<file path="src/rtl/mips_pkg.sv">
// Shared constants and types for the MIPS multi-cycle datapath.
package mips_pkg;

  localparam int NUM_REGS   = 32;
  localparam int WIDTH      = 32;
  localparam int ADDR_WIDTH = $clog2(NUM_REGS);

  // Architectural register indices with a fixed role.
  localparam int REG_ZERO = 0;
  localparam int REG_RA   = 31;

  typedef logic [ADDR_WIDTH-1:0] reg_addr_t;
  typedef logic [WIDTH-1:0]      word_t;

endpackage : mips_pkg

</file>
<file path="src/rtl/reg_file_demux.sv">
// Enable demultiplexer: steers a single enable onto one of NUM_OUTPUTS lines
// selected by sel. All outputs are low when en is low.
module demux #(
  parameter int NUM_OUTPUTS = 32,
  parameter int SEL_WIDTH   = $clog2(NUM_OUTPUTS)
) (
  input  logic                   en,
  input  logic [SEL_WIDTH-1:0]   sel,
  output logic [NUM_OUTPUTS-1:0] onehot
);

  // Decode sel into a one-hot vector, gated by en.
  always_comb begin
    // NOTE: assigning a default before any conditional write keeps this purely
    // combinational; omitting it would infer a latch on every output bit.
    onehot = '0;
    if (en) begin
      onehot[sel] = 1'b1;
    end
  end

endmodule : demux

</file>
<file path="src/rtl/reg_file.sv">
// Two-read, one-write general-purpose register file. Register 0 is a
// constant zero and has no storage; writes to it are dropped. Reads are
// combinational with no write bypass: a same-cycle read sees the old value.
module reg_file #(
  parameter  int NUM_REGS   = mips_pkg::NUM_REGS,
  parameter  int WIDTH      = mips_pkg::WIDTH,
  localparam int ADDR_WIDTH = $clog2(NUM_REGS)
) (
  input  logic                  clk,
  input  logic                  rst,
  input  logic                  we,
  input  logic [ADDR_WIDTH-1:0] wr_addr,
  input  logic [WIDTH-1:0]      wr_data,
  input  logic [ADDR_WIDTH-1:0] rd_addr_a,
  input  logic [ADDR_WIDTH-1:0] rd_addr_b,
  output logic [WIDTH-1:0]      rd_data_a,
  output logic [WIDTH-1:0]      rd_data_b
);

  localparam logic [ADDR_WIDTH-1:0] ZERO_ADDR = ADDR_WIDTH'(mips_pkg::REG_ZERO);

  // Storage for registers 1..NUM_REGS-1 only; register 0 is never stored.
  logic [WIDTH-1:0]    regs [1:NUM_REGS-1];
  logic [NUM_REGS-1:0] wr_en;
  logic                wr_req;

  // A write to register 0 never raises a demux output, so bit 0 of the
  // enable vector is always low.
  assign wr_req = we && (wr_addr != ZERO_ADDR);

  demux #(
    .NUM_OUTPUTS (NUM_REGS),
    .SEL_WIDTH   (ADDR_WIDTH)
  ) u_wr_demux (
    .en     (wr_req),
    .sel    (wr_addr),
    .onehot (wr_en)
  );

  // Bit 0 has no register behind it; it is tied off here on purpose.
  logic unused_wr_en0;
  assign unused_wr_en0 = wr_en[0];

  // Register array: async clear on rst, otherwise load the enabled register.
  always_ff @(posedge clk or posedge rst) begin
    if (rst) begin
      // NOTE: this array is ordinary flops that must read zero after reset,
      // so every entry is cleared; a RAM macro would not be reset like this.
      for (int i = 1; i < NUM_REGS; i++) begin
        regs[i] <= '0;
      end
    end else begin
      // NOTE: non-blocking assignment, so a read in the same cycle still sees
      // the pre-edge contents (no bypass) and flops update together.
      for (int i = 1; i < NUM_REGS; i++) begin
        if (wr_en[i]) begin
          regs[i] <= wr_data;
        end
      end
    end
  end

  // Read port A: constant zero for register 0, stored value otherwise.
  always_comb begin
    rd_data_a = '0;
    if (rd_addr_a != ZERO_ADDR) begin
      rd_data_a = regs[rd_addr_a];
    end
  end

  // Read port B: independent of port A, same rule.
  always_comb begin
    rd_data_b = '0;
    if (rd_addr_b != ZERO_ADDR) begin
      rd_data_b = regs[rd_addr_b];
    end
  end

endmodule : reg_file

</file>
<file path="config.mk">
export PLATFORM = asap7
export DESIGN_NAME = reg_file
export DESIGN_NICKNAME = d
export VERILOG_FILES = /design/src/rtl/mips_pkg.sv /design/src/rtl/reg_file_demux.sv /design/src/rtl/reg_file.sv
export SDC_FILE = /design/constraint.sdc
export NUM_CORES = 2
export LEC_CHECK = 0
export ABC_AREA = 0
export BUFFER_PORTS_ARGS = -buffer_cell BUFx2_ASAP7_75t_R
export CAP_MARGIN = 20
export CORE_ASPECT_RATIO = 1.75
export CORE_MARGIN = 1.2
export CORE_UTILIZATION = 40
export CORNER = WC
export CTS_BUF_LIST = BUFx2_ASAP7_75t_R BUFx4_ASAP7_75t_R BUFx8_ASAP7_75t_R
export CTS_CLUSTER_SIZE = 30
export DETAILED_ROUTE_END_ITERATION = 8
export HOLD_SLACK_MARGIN = 2.0
export SYNTH_ARGS = -nofsm -noshare
export SYNTH_HDL_FRONTEND = slang
export SYNTH_SLANG_ARGS = --single-unit
</file>
<file path="constraint.sdc">
# times in ps, capacitances in fF
create_clock -name clk -period 12510 [get_ports clk]
set_input_delay 625.5 -clock clk [delete_from_list [all_inputs] [get_ports clk]]
set_output_delay 625.5 -clock clk [all_outputs]
set_load 0.5 [all_outputs]
</file>
==> impl_metrics.csv <==
group,metric,value,unit
timing,skew,0,ps
global_routing,grt_max_degree,84,
cts,clk_path_buf_depth,3,
detailed_routing,wl_per_cell,3.76,um
power_and_ir_drop,vdd_ir_drop_max,0.0000890,V
timing,setup_ws,10319,ps
final_layout,fillCellCount,11671,
timing,hold_viol_final,0,
logic_synthesis,syn-cell-area,945,sq um
logic_synthesis,ys_ff_latch,992,
detailed_routing,drtPass1Iterations,5,
logic_synthesis,syn_inst,6918,
cts,clk_latency,149,ps
logic_synthesis,yosysWarnings,1,
power_and_ir_drop,intPower,0.164,mW
cts,cts_resized,0,
critical_path,max_stage_delay,147,ps
power_and_ir_drop,p_total,0.248,mW
global_routing,first_global_vias,62321,
logic_synthesis,yosys-top-cells-area,"DFFASRHQNx1 40%, NAND2x1 14%, OA21x2 13%, OA211x2 10%, BUFx2 4.4%",
cts,cts_root_buffer,"BUFx8",
power_and_ir_drop,pwr-share-seq,41.9,%
power_and_ir_drop,p_sw_share,30.1,%
floorplanning,dieArea,0.00261,sq mm
run_status,violations,"max-slew violations",
critical_path,crit_buf_inv,6,
final_layout,largest_register,"regs",
detailed_routing,viasPerCell,9.00,
timing,setup_viol,0,
detailed_routing,wl,31.0,mm
floorplanning,initial_core_util,40.3,%
place,dp_hpwl,18.0,mm
cts,cts_buffers,113,
logic_synthesis,yosysTopAreaCellShare,39.8,%
logic_synthesis,ys_types,28,
detailed_routing,antenna_left,0,
logic_synthesis,yosysSeqAreaShare,39.8,%
power_and_ir_drop,leakage,8780,nW
critical_path,cp_cell_sequence,"BUFx8 > BUFx5 > BUFx5 > BUFx6f > BUFx5 > NAND2x1 > OA211x2 > OA21x2 > OR4x1 > AO31x2 > BUFx2",
critical_path,crit_top_cell,"BUFx5",
detailed_routing,vias,74099,
logic_synthesis,synthMostInstantiatedCell,"NAND2x1",
power_and_ir_drop,p_comb_share,33.0,%
final_layout,nNetsFinal,7616,
run,maxCapViolations,0,
critical_path,crit_path_start_kind,"input port",
timing,worstMarginPinSlew,327,ps
floorplanning,fp.dieW,39.1,um
floorplanning,row_count,237,
final_layout,drive_gt1_share,34.3,%
cts,hold_buffers,0,
timing,maxSlewViolCount,16,
critical_path,worst-setup-path-type,"in -> out",
logic_synthesis,synth_flop_cell,"DFFASRHQNx1",
cts,clkTransAtPathRegs,22,ps
place,portBuffers,113,
cts,post-cts-setup-buffer-count,0,
timing,fin_crit,2191,ps
global_routing,grt_pass1_wl,42.9,mm
timing,setup_tns,0,ps
logic_synthesis,async_reset_ff_share,100,%
run_status,status,"finished with violations",
timing,rsz0062_at_grt,"false",
global_routing,grt_usage,13.7,%
logic_synthesis,synthTopCellsByCount,"1493 x NAND2x1, 1179 x OA21x2, 992 x DFFASRHQNx1",
timing,fmax,456,MHz
cts,htreeDepth,3,
floorplanning,die_height,66.7,um
final_layout,top_regs,"regs x992",
floorplanning,num_io_pins,114,
critical_path,cp_slowest_cell,"BUFx5",
critical_path,worstPathArrival,1566,ps
place,post-place-ws,10383,ps
cts,clock_sinks,992,
power_and_ir_drop,p_sw,0.0746,mW
timing,period_share,17.5,%
critical_path,required,11885,ps
final_layout,largest_register_ffs,992,
critical_path,cp_max_fo,82,
logic_synthesis,syn_area_per_cell,0.137,sq um
critical_path,endpoint_kind,"primary output",
floorplanning,coreArea,0.00235,sq mm
critical_path,path_delay_family,"buffers and inverters",
power_and_ir_drop,powerDensity,248,mW/mm^2
detailed_routing,wl_m3,16.6,mm
place,gp_congestion,0.590,
detailed_routing,wl_m2,9.76,mm
logic_synthesis,yosysTopAreaCell,"DFFASRHQNx1",
timing,maxSlewHeadroom,-2.05,%
final_layout,diodes,0,
detailed_routing,drcViolationCount,0,
power_and_ir_drop,pwr-share-clk,25.1,%
global_routing,grt_overflow,0,
min_path,hp-class,"reg -> reg",
cts,cts_tree,"done",
detailed_routing,drtIter0Drc,2145,
detailed_routing,wl_m4,3.92,mm
final_layout,area_delta_synth_final,5.68,%
[layout by cell type (no fill, tap or decap)]
master,instances
BUFx16f,2
BUFx2,185
OAI21x1,128
OA221x2,16
BUFx5,73
BUFx8,159
DFFASRHQNx1,992
AND2x4,2
AO221x1,37
NAND2x2,7
AOI221x1,48
AO21x1,454
AOI211x1,96
INVx6,1
NAND2x1,1493
INVx5,1
CKINVDCx5p33,1
NOR2x1,78
OA21x2,1179
INVx4,6
INVx1,503
BUFx6f,6
INVx3,3
AND3x1,74
BUFx3,39
OR3x1,3
OR4x1,127
OA211x2,820
BUFx4,4
TIEHIx1,992
OR2x2,35
INVx2,12
AND2x2,4
AO31x2,64
[power groups by stage]
stage	Clock, mW	Combinational (mW)	Sequential (mW)
2_1_floorplan	0	0.0732	0.109
3_3_place_gp	0	0.0798	0.105
3_5_place_dp	0	0.0805	0.105
4_1_cts	0.0623	0.0808	0.104
5_1_grt	0.0648	0.0849	0.105
6_report	0.0621	0.0817	0.104
[worst min-delay path, cell delays in order (launching register included)]
cell,delay [ps]
DFFASRHQNx1,86
NAND2x1,16
OA21x2,24
[path summary, 6_finish.rpt]
path	to	cells after the start	slack, ps	from
max	rd_data_b[31]	11	10319	rd_addr_b[0]
min	regs[968]$_DFFE_PP0P_	2	103	regs[968]$_DFFE_PP0P_
max reg2reg	regs[772]$_DFFE_PP0P_	2	12291	regs[772]$_DFFE_PP0P_
min reg2reg	regs[968]$_DFFE_PP0P_	2	103	regs[968]$_DFFE_PP0P_
max in group asynchronous	regs[651]$_DFFE_PP0P_	7	11197	rst
min in group asynchronous	regs[646]$_DFFE_PP0P_	2	511	rst
[kinds of logic after synthesis]
logic type,synth area share (%)
compound gates,34.0
simple gates,17.1
buf+inv,9.11
flops,39.8
other cells,0.00463
[layer usage]
metal,share of wire [%],GRT usage (%),vias up
M7,0,0,-
M6,0,0,0
M5,2.2,2.21,0
M4,13,3.39,545
M3,54,30.9,5902
M2,32,29.6,43424
M1,-,-,24228
[cell type report]
type                       count  area (sq um)  share of cell area [%]
clock buffer                 180          29.0                    2.91
clock inverter                13          1.05                   0.105
inverter                     514          22.9                    2.30
multi-input combinational   4665           483                    48.4
sequential                   992           376                    37.6
tap                          593          17.3                    1.73
tie                          992          43.4                    4.34
timing repair buffer         288          26.1                    2.61
[metrics by stage]
| step | instances | util [%] | hold slack, ps | area [sq um] |
|---|---|---|---|---|
| 6_report | 8237 | 42.6 | 103 | 999 |
| 5_1_grt | 8237 | 42.6 | 105 | 999 |
| 4_1_cts | 8235 | 42.6 | 103 | 998 |
| 3_5_place_dp | 8042 | 41.3 | 102 | 968 |
| 3_3_place_gp | 8042 | 41.3 | 103 | 968 |
| 2_1_floorplan | 7909 | - | 100 | 989 |
No activity file was read; power rests on OpenSTA's default activity.
